$ cat config.mk
export PLATFORM = ihp-sg13g2
export DESIGN_NAME = uart_tx_arbiter_flat
export DESIGN_NICKNAME = d
export VERILOG_FILES = /design/src/rtl/uart_tx_arbiter_if.sv /design/src/rtl/uart_tx_arbiter.sv /design/src/flat_wrapper.sv
export SDC_FILE = /design/constraint.sdc
export NUM_CORES = 1
export LEC_CHECK = 0
export BUFFER_PORTS_ARGS = -buffer_cell sg13g2_buf_2
export CAP_MARGIN = 5
export CORE_AREA = 24 24 109 112
export DETAILED_ROUTE_END_ITERATION = 6
export DIE_AREA = 0 0 133 136
export PLACE_DENSITY = 0.86
export SLEW_MARGIN = 20
export SYNTH_ARGS = -nofsm -noshare
export SYNTH_HDL_FRONTEND = slang
export SYNTH_SLANG_ARGS = --single-unit
export TNS_END_PERCENT = 50
$ cat constraint.sdc
create_clock -name clk -period 2.5 [get_ports clk]
set_input_delay 0.25 -clock clk [delete_from_list [all_inputs] [get_ports clk]]
set_output_delay 0.25 -clock clk [all_outputs]
set_load 0.03 [all_outputs]
$ cat src/rtl/uart_tx_arbiter_if.sv
// Bundle of the requester and transmitter signals around uart_tx_arbiter.
//   req_valid[3:0]  : per-requester byte-pending flags
//   req_data[31:0]  : requester i byte on bits [8i+7:8i]
//   req_ack[3:0]    : one-cycle capture pulse back to the granted requester
//   tx_byte[7:0]    : byte presented to the 8N1 transmitter
//   tx_send         : one-cycle start pulse to the transmitter
//   tx_done         : one-cycle completion pulse from the transmitter
//   busy            : arbiter is not idle
//   grant_id[1:0]   : current / most recent granted requester
//   timeout_err     : sticky abandoned-transfer flag
// The master modport is the environment side (requesters plus transmitter);
// the slave modport is the arbiter itself.
interface uart_tx_arbiter_if;
    logic [3:0]  req_valid;
    logic [31:0] req_data;
    logic [3:0]  req_ack;
    logic [7:0]  tx_byte;
    logic        tx_send;
    logic        tx_done;
    logic        busy;
    logic [1:0]  grant_id;
    logic        timeout_err;

    modport master (
        output req_valid, req_data, tx_done,
        input  req_ack, tx_byte, tx_send, busy, grant_id, timeout_err
    );

    modport slave (
        input  req_valid, req_data, tx_done,
        output req_ack, tx_byte, tx_send, busy, grant_id, timeout_err
    );
endinterface

$ cat src/rtl/uart_tx_arbiter.sv
// Round-robin arbiter sharing one 8N1 UART transmitter among 4 requesters,
// one byte per grant. Three-state FSM: IDLE -> SEND -> WAIT -> IDLE.
// Ports:
//   clk  : rising-edge clock
//   rst  : synchronous active-high reset
//   bus  : uart_tx_arbiter_if.slave (requester handshake + transmitter link)
// Parameter:
//   TIMEOUT : WAIT cycles without tx_done before the byte is abandoned (1..65535)
module uart_tx_arbiter #(
    parameter logic [15:0] TIMEOUT = 16'd4095
) (
    input  logic                   clk,
    input  logic                   rst,
    uart_tx_arbiter_if.slave       bus
);

    typedef enum logic [1:0] {
        IDLE = 2'd0,
        SEND = 2'd1,
        WAIT = 2'd2
    } state_t;

    state_t      state;
    logic [15:0] wait_cnt;
    logic [1:0]  last_grant;
    logic [1:0]  pick_idx;

    logic [3:0]  req_ack_r;
    logic [7:0]  tx_byte_r;
    logic        tx_send_r;
    logic        busy_r;
    logic [1:0]  grant_id_r;
    logic        timeout_err_r;

    // First set bit searching upward from last+1 with wrap. The loop walks
    // the offsets from farthest to nearest so the nearest hit overwrites.
    function automatic logic [1:0] rr_pick(input logic [3:0] valid,
                                           input logic [1:0] last);
        logic [1:0] idx;
        logic [1:0] cand;
        idx = last;
        for (int k = 4; k >= 1; k--) begin
            cand = last + k[1:0];
            if (valid[cand]) begin
                idx = cand;
            end
        end
        return idx;
    endfunction

    assign pick_idx = rr_pick(bus.req_valid, last_grant);

    always_ff @(posedge clk) begin
        if (rst) begin
            state         <= IDLE;
            wait_cnt      <= 16'd0;
            last_grant    <= 2'd3;
            req_ack_r     <= 4'b0000;
            tx_byte_r     <= 8'd0;
            tx_send_r     <= 1'b0;
            busy_r        <= 1'b0;
            grant_id_r    <= 2'd0;
            timeout_err_r <= 1'b0;
        end else begin
            case (state)
                IDLE: begin
                    if (|bus.req_valid) begin
                        state      <= SEND;
                        busy_r     <= 1'b1;
                        tx_send_r  <= 1'b1;
                        req_ack_r  <= 4'b0001 << pick_idx;
                        tx_byte_r  <= bus.req_data[{pick_idx, 3'b000} +: 8];
                        grant_id_r <= pick_idx;
                    end
                end

                SEND: begin
                    // Ack and start pulse live for this single cycle only.
                    state     <= WAIT;
                    tx_send_r <= 1'b0;
                    req_ack_r <= 4'b0000;
                    wait_cnt  <= 16'd0;
                end

                WAIT: begin
                    wait_cnt <= wait_cnt + 16'd1;
                    // wait_cnt counts completed WAIT cycles, so the cycle with
                    // wait_cnt == TIMEOUT-1 is the TIMEOUT-th and final one.
                    // Completion is tested first so it wins a tie.
                    if (bus.tx_done) begin
                        state      <= IDLE;
                        busy_r     <= 1'b0;
                        last_grant <= grant_id_r;
                    end else if (wait_cnt == TIMEOUT - 16'd1) begin
                        state         <= IDLE;
                        busy_r        <= 1'b0;
                        last_grant    <= grant_id_r;
                        timeout_err_r <= 1'b1;
                    end
                end

                default: begin
                    state     <= IDLE;
                    busy_r    <= 1'b0;
                    tx_send_r <= 1'b0;
                    req_ack_r <= 4'b0000;
                end
            endcase
        end
    end

    assign bus.req_ack     = req_ack_r;
    assign bus.tx_byte     = tx_byte_r;
    assign bus.tx_send     = tx_send_r;
    assign bus.busy        = busy_r;
    assign bus.grant_id    = grant_id_r;
    assign bus.timeout_err = timeout_err_r;

endmodule

$ cat src/flat_wrapper.sv
// flat-port wrapper written by rule: the top's interface ports become plain ports
module uart_tx_arbiter_flat 
#(
    parameter logic [15:0] TIMEOUT = 16'd4095
)
  (clk, rst, bus_req_valid, bus_req_data, bus_tx_done, bus_req_ack, bus_tx_byte, bus_tx_send, bus_busy, bus_grant_id, bus_timeout_err);
  uart_tx_arbiter_if bus_i ();
  input  logic clk;
  input  logic rst;
  input wire logic [$bits(bus_i.req_valid)-1:0] bus_req_valid;
  input wire logic [$bits(bus_i.req_data)-1:0] bus_req_data;
  input wire logic [$bits(bus_i.tx_done)-1:0] bus_tx_done;
  output wire logic [$bits(bus_i.req_ack)-1:0] bus_req_ack;
  output wire logic [$bits(bus_i.tx_byte)-1:0] bus_tx_byte;
  output wire logic [$bits(bus_i.tx_send)-1:0] bus_tx_send;
  output wire logic [$bits(bus_i.busy)-1:0] bus_busy;
  output wire logic [$bits(bus_i.grant_id)-1:0] bus_grant_id;
  output wire logic [$bits(bus_i.timeout_err)-1:0] bus_timeout_err;
  assign bus_i.req_valid = bus_req_valid;
  assign bus_i.req_data = bus_req_data;
  assign bus_i.tx_done = bus_tx_done;
  assign bus_req_ack = bus_i.req_ack;
  assign bus_tx_byte = bus_i.tx_byte;
  assign bus_tx_send = bus_i.tx_send;
  assign bus_busy = bus_i.busy;
  assign bus_grant_id = bus_i.grant_id;
  assign bus_timeout_err = bus_i.timeout_err;
  uart_tx_arbiter #(.TIMEOUT(TIMEOUT)) u_core (.clk(clk), .rst(rst), .bus(bus_i));
endmodule
==> results.json, run 1 <==
{
  "place_congestion": 0.551,
  "ys_warn_count": 1,
  "slowest_delay_ns": 0.26,
  "cap_violations": 0,
  "netlist_instances": 281,
  "drt-total-wl_mm": 8.59,
  "path_cells": "nand2b_1 > a21o_2 > nand3b_1 > buf_1 > buf_1 > a221oi_1 > nor3_1",
  "clock-sinks": 37,
  "slew_viol_final": 0,
  "synth_area_per_cell_sq_um": 14.9,
  "fmax_mhz": 688,
  "grt_usage_pct": 6.95,
  "whs_ns": 0.210,
  "areaGrowthSynthToFinish_pct": 21.0,
  "outcome": "finished clean",
  "synth_area_sq_um": 4190,
  "yosysSeqAreaShare_pct": 43.2,
  "overflow": 0,
  "rsz0062_at_grt": "false",
  "path_delay_family": "simple AND/OR/NAND/NOR gates",
  "crit_fanout": 8,
  "ios": 56,
  "grt_pass1_vias": 2312,
  "start_util_pct": 59.4,
  "p_sw_uw": 283,
  "coreArea_sq_um": 7070,
  "cp_slowest_cell": "nand3b_1",
  "clkTransAtPathRegs_ns": 0.04,
  "die_w_um": 133,
  "ctsLongestPathBuffers": 2,
  "grt_pass1_wl_mm": 14.0,
  "setup_tns_ns": 0,
  "max_slew_margin_pct": 83.5,
  "skew_ns": 0.00650,
  "ant_nets": 0,
  "grt_max_degree": 9,
  "swShare_pct": 21.1,
  "synth-seq-cells": 37,
  "crit_path_start_kind": "flip-flop",
  "final_cell_area_sq_um": 5070,
  "detail_route.first_pass.iterations": 4,
  "viasPerCell": 5.88,
  "post_cts_resize_count": 0,
  "final_util_pct": 71.8,
  "p_comb_share_pct": 15.5,
  "vias": 2275,
  "cts_tree": "built",
  "post-route-period-util_pct": 58.2,
  "taps": 0,
  "drt_iter0_markers": 191,
  "antenna-diode-count": 0,
  "clock_latency_ns": 0.23,
  "cp_num_buf_inv": 2,
  "cts_root_buffer": "buf_4",
  "die_h_um": 136,
  "cts_made_buffers": 9,
  "power_frac_seq_pct": 64.2,
  "max_slew.worst_pin.slew_ns": 0.414,
  "htree_levels": 3,
  "cpMostUsedCell": "buf_1",
  "hold_class": "input pin to flip-flop",
  "finalCriticalPeriod_ns": 1.45,
  "path_class": "flip-flop to flip-flop",
  "setup_violations": 0,
  "ir_drop_mv": 3.85,
  "p_leak_uw": 0.154,
  "drc": 0,
  "postCtsSetupBuffers": 0,
  "dp_hpwl_mm": 6.98,
  "hold_viol": 0,
  "cp.arrival_ns": 1.56,
  "place_ws_ns": 0.953,
  "worstPathRequired_ns": 2.61,
  "setup_ws_ns": 1.05,
  "yosysUniqueCellTypes": 34,
  "num_rows": 22,
  "internal_power_uw": 1060,
  "cp-end-kind": "flip-flop",
  "cts_hold_buffers": 0,
  "drv_fanout": 0,
  "port-buffer-count": 55,
  "antenna_found_initial": 0,
  "die-area_sq_um": 18100,
  "place_area_sq_um": 4930,
  "drive_above_1_share_pct": 18.9,
  "p_clk_share_pct": 20.3,
  "power.density_nw_per_um2": 264,
  "wl_per_cell_um": 22.2,
  "fin_nets": 425
}
## power by group through the flow
stage	clock network (uW)	registers, uW	logic [uW]
after floorplan	0	893	106
after global placement	0	867	203
after detailed placement	0	869	206
after CTS	279	860	207
after global routing	310	862	229
final	271	859	208
## layer usage
| layer | track usage, % | routed length (um) | vias up |
|---|---|---|---|
| Metal1 | - | - | 1209 |
| Metal2 | 18.0 | 4470 | 1006 |
| Metal3 | 10.7 | 3880 | 58 |
| Metal4 | 0 | 249 | 2 |
| Metal5 | 0 | 2 | - |
## metrics by stage
step,total power (uW),std cells
after floorplan,999,317
after global routing,1400,387
after detailed placement,1080,375
after global placement,1070,375
final,1340,387
after CTS,1340,387
## layout make-up
class	count	area, sq um
multi-input combinational	216	2140
fill	328	1990
sequential	37	1810
timing repair buffer	78	666
tie	37	269
clock buffer	9	131
inverter	7	38.1
clock inverter	3	16.3
## Yosys cell counts
| cell type | n | share of area (%) |
|---|---|---|
| nand2b_1 | 8 | 1.7 |
| inv_1 | 7 | 0.91 |
| nor3_2 | 1 | 0.39 |
| nor2_1 | 11 | 1.9 |
| nor2_2 | 2 | 0.52 |
| mux2_1 | 5 | 2.2 |
| and4_1 | 1 | 0.35 |
| dfrbpq_1 | 37 | 43 |
| a21oi_1 | 17 | 3.7 |
| nor4_2 | 1 | 0.52 |
| or3_1 | 1 | 0.30 |
| a221oi_1 | 16 | 5.5 |
| buf_2 | 5 | 1.1 |
| nor3_1 | 21 | 4.5 |
| buf_4 | 1 | 0.35 |
| buf_8 | 2 | 1.1 |
| a21oi_2 | 1 | 0.35 |
| nor2b_2 | 2 | 0.61 |
| nor4_1 | 3 | 0.78 |
| buf_1 | 12 | 2.1 |
| o21ai_1 | 26 | 5.6 |
| and3_1 | 1 | 0.30 |
| nand2_1 | 24 | 4.2 |
| or2_1 | 7 | 1.5 |
| a22oi_1 | 4 | 1.0 |
| nor2b_1 | 7 | 1.5 |
| nand3_1 | 16 | 3.5 |
| and2_1 | 25 | 5.4 |
| tiehi | 1 | 0.17 |
| a21o_1 | 4 | 1.2 |
| a21o_2 | 1 | 0.35 |
| and4_2 | 1 | 0.39 |
| nand4_1 | 6 | 1.6 |
| nand3b_1 | 4 | 1.2 |
## final timing paths
path / startpoint / end / slack, ns / cells after the start
max: u_core.last_grant[1] / u_core.bus.tx_byte[4] / 1.05 / 7
min: rst / u_core.bus.timeout_err / 0.21 / 2
min reg2reg: u_core.bus.timeout_err / u_core.bus.timeout_err / 0.29 / 2
max reg2reg: u_core.last_grant[1] / u_core.bus.tx_byte[4] / 1.05 / 7
## layout by cell type, fill, tap and decap left out, types with 2 or more instances in the layout
cell type,count
or2_1,7
and2_1,25
buf_1,23
nor3_1,21
buf_4,9
mux2_1,5
tiehi,37
buf_2,55
nor2_1,11
nor2b_1,7
a221oi_1,16
o21ai_1,26
nor2b_2,2
nand2_1,24
nor4_1,3
inv_1,10
nand3_1,16
a21oi_1,17
nand4_1,6
a22oi_1,4
nand2b_1,8
nand3b_1,4
nor2_2,2
dfrbpq_1,37
a21o_1,4
## worst register-to-register path: cells and delay by family, from the launching register on
kind | cells | stage delay (ns)
buf+inv | 2 | 0.36
flops | 1 | 0.24
compound gates | 2 | 0.31
simple gates | 3 | 0.43
## sequential cells by signal, indices dropped and copies added (netlist names)
register and cells:
u_core.bus.timeout_err 1, u_core.last_grant 2, u_core.bus.tx_send 1, u_core.state 2
u_core.bus.tx_byte 8, u_core.wait_cnt 16, u_core.bus.grant_id 2, u_core.bus.req_ack 4
u_core.bus.busy 1
## kinds of logic (layout without fill, tap and decap cells)
group / after synthesis / after routing / share of synthesized area [%]
compound gates: 69 / 69 / 17.8
buf+inv: 27 / 97 / 5.54
flops: 37 / 37 / 43.2
mux: 5 / 5 / 2.16
other cells: 1 / 37 / 0.173
simple gates: 142 / 142 / 31.1
Note: power is estimated with default switching activity, not from simulation.
==> inputs of run 2 (changes only) <==
--- a/config.mk
+++ b/config.mk
@@ -7,10 +7,10 @@
 export LEC_CHECK = 0
 export BUFFER_PORTS_ARGS = -buffer_cell sg13g2_buf_2
 export CAP_MARGIN = 5
-export CORE_AREA = 24 24 109 112
+export CORE_AREA = 24 24 113 116
 export DETAILED_ROUTE_END_ITERATION = 6
-export DIE_AREA = 0 0 133 136
-export PLACE_DENSITY = 0.86
+export DIE_AREA = 0 0 137 140
+export PLACE_DENSITY = 0.79
 export SLEW_MARGIN = 20
 export SYNTH_ARGS = -nofsm -noshare
 export SYNTH_HDL_FRONTEND = slang
==> constraint.sdc (replaced) <==
create_clock -name clk -period 1.4 [get_ports clk]
set_input_delay 0.14 -clock clk [delete_from_list [all_inputs] [get_ports clk]]
set_output_delay 0.14 -clock clk [all_outputs]
set_load 0.03 [all_outputs]
==> results.json, run 2 (same netlist as run 1, synthesis figures left out) <==
{
  "ant_nets": 0,
  "grt_use_metal4_pct": 0.119,
  "drt_iter0_markers": 170,
  "cts_root_buffer": "buf_4",
  "cp.arrival_ns": 1.35,
  "metal2_usage_pct": 17.6,
  "slowest_delay_ns": 0.28,
  "crit_path_start_kind": "flip-flop",
  "die-area_sq_um": 19200,
  "power.density_nw_per_um2": 469,
  "drv_fanout": 0,
  "ios": 56,
  "vias": 2384,
  "drt-total-wl_mm": 9.52,
  "drive_above_1_share_pct": 19.0,
  "busiest_layer": "Metal2",
  "layout_commonest_cell": "buf_2",
  "cts_made_buffers": 9,
  "fmax_mhz": 801,
  "drt-metal2-wl_mm": 4.70,
  "clock-sinks": 37,
  "worstPathRequired_ns": 1.50,
  "p_leak_uw": 0.185,
  "wl_metal3_mm": 4.41,
  "layout_common_cells": "57 x buf_2, 37 x dfrbpq_1, 37 x tiehi, 28 x buf_1, 26 x o21ai_1",
  "fin_nets": 432,
  "hold_viol": 0,
  "path_cells": "nand2b_1 > a21oi_1 > nand3b_1 > buf_1 > a221oi_1 > nor3_1",
  "slew_viol_final": 0,
  "grt_usage_pct": 6.92,
  "grt_pass1_wl_mm": 15.4,
  "max_slew_margin_pct": 88.6,
  "final_cell_area_sq_um": 5130,
  "place_area_sq_um": 4980,
  "clkTransAtPathRegs_ns": 0.04,
  "finalCriticalPeriod_ns": 1.25,
  "postCtsSetupBuffers": 0,
  "grt_max_degree": 9,
  "taps": 0,
  "fillers": 413,
  "cp_slowest_cell": "nand3b_1",
  "coreArea_sq_um": 7720,
  "detail_route.first_pass.iterations": 4,
  "post-route-period-util_pct": 89.2,
  "place_congestion": 0.559,
  "rsz0062_at_grt": "false",
  "num_rows": 23,
  "skew_ns": 0.0107,
  "hold_class": "input pin to flip-flop",
  "die_w_um": 137,
  "ctsLongestPathBuffers": 2,
  "antenna-diode-count": 0,
  "crit_fanout": 7,
  "grt_pass1_vias": 2379,
  "post_cts_resize_count": 0,
  "cts_hold_buffers": 0,
  "path_class": "flip-flop to flip-flop",
  "htree_levels": 3,
  "grtUsagemetal3_pct": 10.8,
  "max_slew.worst_pin.slew_ns": 0.285,
  "overflow": 0,
  "cp-end-kind": "flip-flop",
  "cap_violations": 0,
  "setup_violations": 0,
  "die_h_um": 140,
  "port-buffer-count": 55,
  "antenna_found_initial": 0,
  "dp_hpwl_mm": 7.78,
  "outcome": "finished clean",
  "cts_tree": "built",
  "viasPerCell": 6.05,
  "start_util_pct": 54.3,
  "areaGrowthSynthToFinish_pct": 22.3,
  "clock_latency_ns": 0.22,
  "largest_register": "u_core.wait_cnt",
  "wl_per_cell_um": 24.2,
  "drc": 0,
  "setup_tns_ns": 0,
  "ir_drop_mv": 11.7,
  "largest_reg_flops": 16,
  "wl_metal4_um": 418
}
## run 2: path summary, 6_finish.rpt
check / cells after the start / end / slack, ns / start
min: 2 / u_core.bus.grant_id[0] / 0.08 / rst
min reg2reg: 2 / u_core.bus.timeout_err / 0.29 / u_core.bus.timeout_err
max: 6 / u_core.bus.tx_byte[7] / 0.15 / u_core.last_grant[1]
max reg2reg: 6 / u_core.bus.tx_byte[7] / 0.15 / u_core.last_grant[1]
## run 2: per-layer routing
| metal | vias to the layer above | share of wire, % |
|---|---|---|
| Metal1 | 1223 | - |
| Metal2 | 1090 | 49 |
| Metal3 | 71 | 46 |
| Metal4 | 0 | 4.4 |
| Metal5 | - | 0 |
## run 2: metrics by stage
step | utilization (%) | total power [uW] | worst slack [ns] | hold WS, ns | instances
floorplan | - | 1780 | 0.335 | 0.222 | 317
global placement | 64.4 | 1930 | 0.121 | 0.281 | 381
detailed placement | 64.4 | 1940 | 0.128 | 0.287 | 381
CTS | 66.3 | 2420 | 0.0935 | 0.0716 | 393
global route | 66.4 | 2510 | 0.0187 | 0.0742 | 394
finish | 66.4 | 2410 | 0.151 | 0.0845 | 394
## run 2: cell type report
class / count / area (sq um) / area share, %
inverter: 7 / 38.1 / 0.743
tie: 37 / 269 / 5.24
timing repair buffer: 85 / 720 / 14.0
clock inverter: 3 / 16.3 / 0.318
multi-input combinational: 216 / 2140 / 41.8
clock buffer: 9 / 131 / 2.55
sequential: 37 / 1810 / 35.3
## run 2: report_power, final
part           total (uW)  switching, uW  internal, uW
Combinational         385            244           141
Clock                 485            243           242
Sequential           1540           29.9          1510
## run 2: critical path: cells and delay by family (launching register included)
| kind | cells | cell delay, ns |
|---|---|---|
| simple gates | 3 | 0.44 |
| compound gates | 2 | 0.28 |
| flops | 1 | 0.22 |
| buf+inv | 1 | 0.19 |
==> inputs of run 3 (changes only) <==
--- a/config.mk
+++ b/config.mk
@@ -11,6 +11,7 @@
 export DETAILED_ROUTE_END_ITERATION = 6
 export DIE_AREA = 0 0 137 140
 export PLACE_DENSITY = 0.79
+export REMOVE_ABC_BUFFERS = 1
 export SLEW_MARGIN = 20
 export SYNTH_ARGS = -nofsm -noshare
 export SYNTH_HDL_FRONTEND = slang
==> results.json, run 3 (same netlist as run 1, synthesis figures left out) <==
{
  "post-route-period-util_pct": 90.7,
  "layout_commonest_cell": "buf_2",
  "crit_path_start_kind": "flip-flop",
  "fillers": 409,
  "path_delay_family": "simple AND/OR/NAND/NOR gates",
  "path_cells": "and4_1 > nor2b_2 > nand4_1 > a21oi_2 > mux2_1",
  "post_cts_resize_count": 0,
  "p_leak_uw": 0.184,
  "timing.rr.start": "u_core.wait_cnt[8]",
  "seq_area_sq_um": 1810,
  "busiest_layer": "Metal2",
  "ant_nets": 0,
  "crit_fanout": 7,
  "largest_register": "u_core.wait_cnt",
  "setup_ws_ns": 0.130,
  "multi_input_area_sq_um": 2140,
  "grt_use_metal4_pct": 0,
  "power.density_nw_per_um2": 467,
  "skew_ns": 0.00543,
  "clock-sinks": 37,
  "ir_drop_mv": 6.50,
  "outcome": "finished clean",
  "clkTransAtPathRegs_ns": 0.04,
  "antenna_found_initial": 0,
  "cp-startpoint": "u_core.wait_cnt[8]",
  "cts_made_buffers": 9,
  "drv_fanout": 0,
  "total_power_uw": 2400,
  "grt_pass1_wl_mm": 13.9,
  "grt_max_degree": 9,
  "die_h_um": 140,
  "max_slew.worst_pin.slew_ns": 0.261,
  "areaGrowthSynthToFinish_pct": 22.4,
  "slowest_delay_ns": 0.25,
  "clock_latency_ns": 0.23,
  "cp_num_buf_inv": 0,
  "metal2_usage_pct": 16.2,
  "htree_levels": 3,
  "layout_common_cells": "56 x buf_2, 37 x dfrbpq_1, 37 x tiehi, 27 x buf_1, 26 x o21ai_1",
  "cts_hold_buffers": 0,
  "hold_class": "input pin to flip-flop",
  "vias": 2242,
  "viasPerCell": 5.70,
  "rsz0062_at_grt": "false",
  "drt_iter0_markers": 118,
  "start_util_pct": 54.3,
  "max_slew_margin_pct": 89.6,
  "whs_ns": 0.157,
  "die-area_sq_um": 19200,
  "cp-end-kind": "flip-flop",
  "ctsLongestPathBuffers": 2,
  "cp_slowest_cell": "dfrbpq_1",
  "drt-total-wl_mm": 8.86,
  "fin_nets": 431,
  "postCtsSetupBuffers": 0,
  "detail_route.first_pass.iterations": 4,
  "wl_per_cell_um": 22.6,
  "place_congestion": 0.537,
  "dp_hpwl_mm": 7.14,
  "place_ws_ns": 0.141,
  "antenna-diode-count": 0,
  "coreArea_sq_um": 7720,
  "finalCriticalPeriod_ns": 1.27,
  "num_rows": 23,
  "cap_violations": 0,
  "grtUsagemetal3_pct": 9.80,
  "slew_viol_final": 0,
  "cts_tree": "built",
  "path_class": "flip-flop to flip-flop",
  "ios": 56,
  "grt_pass1_vias": 2195,
  "hold_start": "bus_req_data[10]",
  "setup_violations": 0,
  "die_w_um": 137,
  "worstPathRequired_ns": 1.51,
  "fmax_mhz": 788,
  "drc": 0,
  "hold_viol": 0,
  "setup_tns_ns": 0,
  "drive_above_1_share_pct": 19.1,
  "grt_usage_pct": 6.31,
  "port-buffer-count": 55,
  "cts_root_buffer": "buf_4",
  "largest_reg_flops": 16,
  "cp.arrival_ns": 1.38,
  "overflow": 0,
  "taps": 0
}
run 3: cell count changes in the layout (fill, tap and decap cells not counted), sizes merged:
cell / change
buf: -1
run 3: layer usage:
| metal | wire [um] | part of all wire [%] |
|---|---|---|
| Metal4 | 196 | 2.2 |
| Metal5 | 0 | 0 |
| Metal2 | 4740 | 54 |
| Metal3 | 3920 | 44 |
run 3: cell type report:
type / instances / share of cell area, %
multi-input cells: 216 / 41.7
flip-flops and latches: 37 / 35.3
repair buffers: 84 / 14.2
tie cells: 37 / 5.23
clock buffers: 9 / 2.54
inverters: 7 / 0.742
clock inverters: 3 / 0.318
run 3: worst paths after layout:
check / end / slack (ns) / depth (start not counted)
hold / removal: u_core.bus.tx_byte[2] / 0.16 / 3
setup reg to reg: u_core.last_grant[1] / 0.13 / 5
setup / recovery: u_core.last_grant[1] / 0.13 / 5
hold reg to reg: u_core.bus.req_ack[3] / 0.30 / 2
run 3: stage by stage:
step	util, %	instance area (sq um)	std cells
2_1_floorplan	-	4260	297
4_1_cts	66.5	5140	393
6_report	66.5	5140	393
5_1_grt	66.5	5140	393
3_3_place_gp	64.6	4990	381
3_5_place_dp	64.6	4990	381
run 3: worst reg2reg max path, stage by stage (launching register included):
cell      delay (ns)
dfrbpq_1        0.25
and4_1          0.20
nor2b_2         0.13
nand4_1         0.24
a21oi_2         0.15
mux2_1          0.19
run 3: power breakdown:
| part | switching (uW) | internal [uW] |
|---|---|---|
| logic | 237 | 145 |
| registers | 29.6 | 1510 |
| clock network | 242 | 242 |
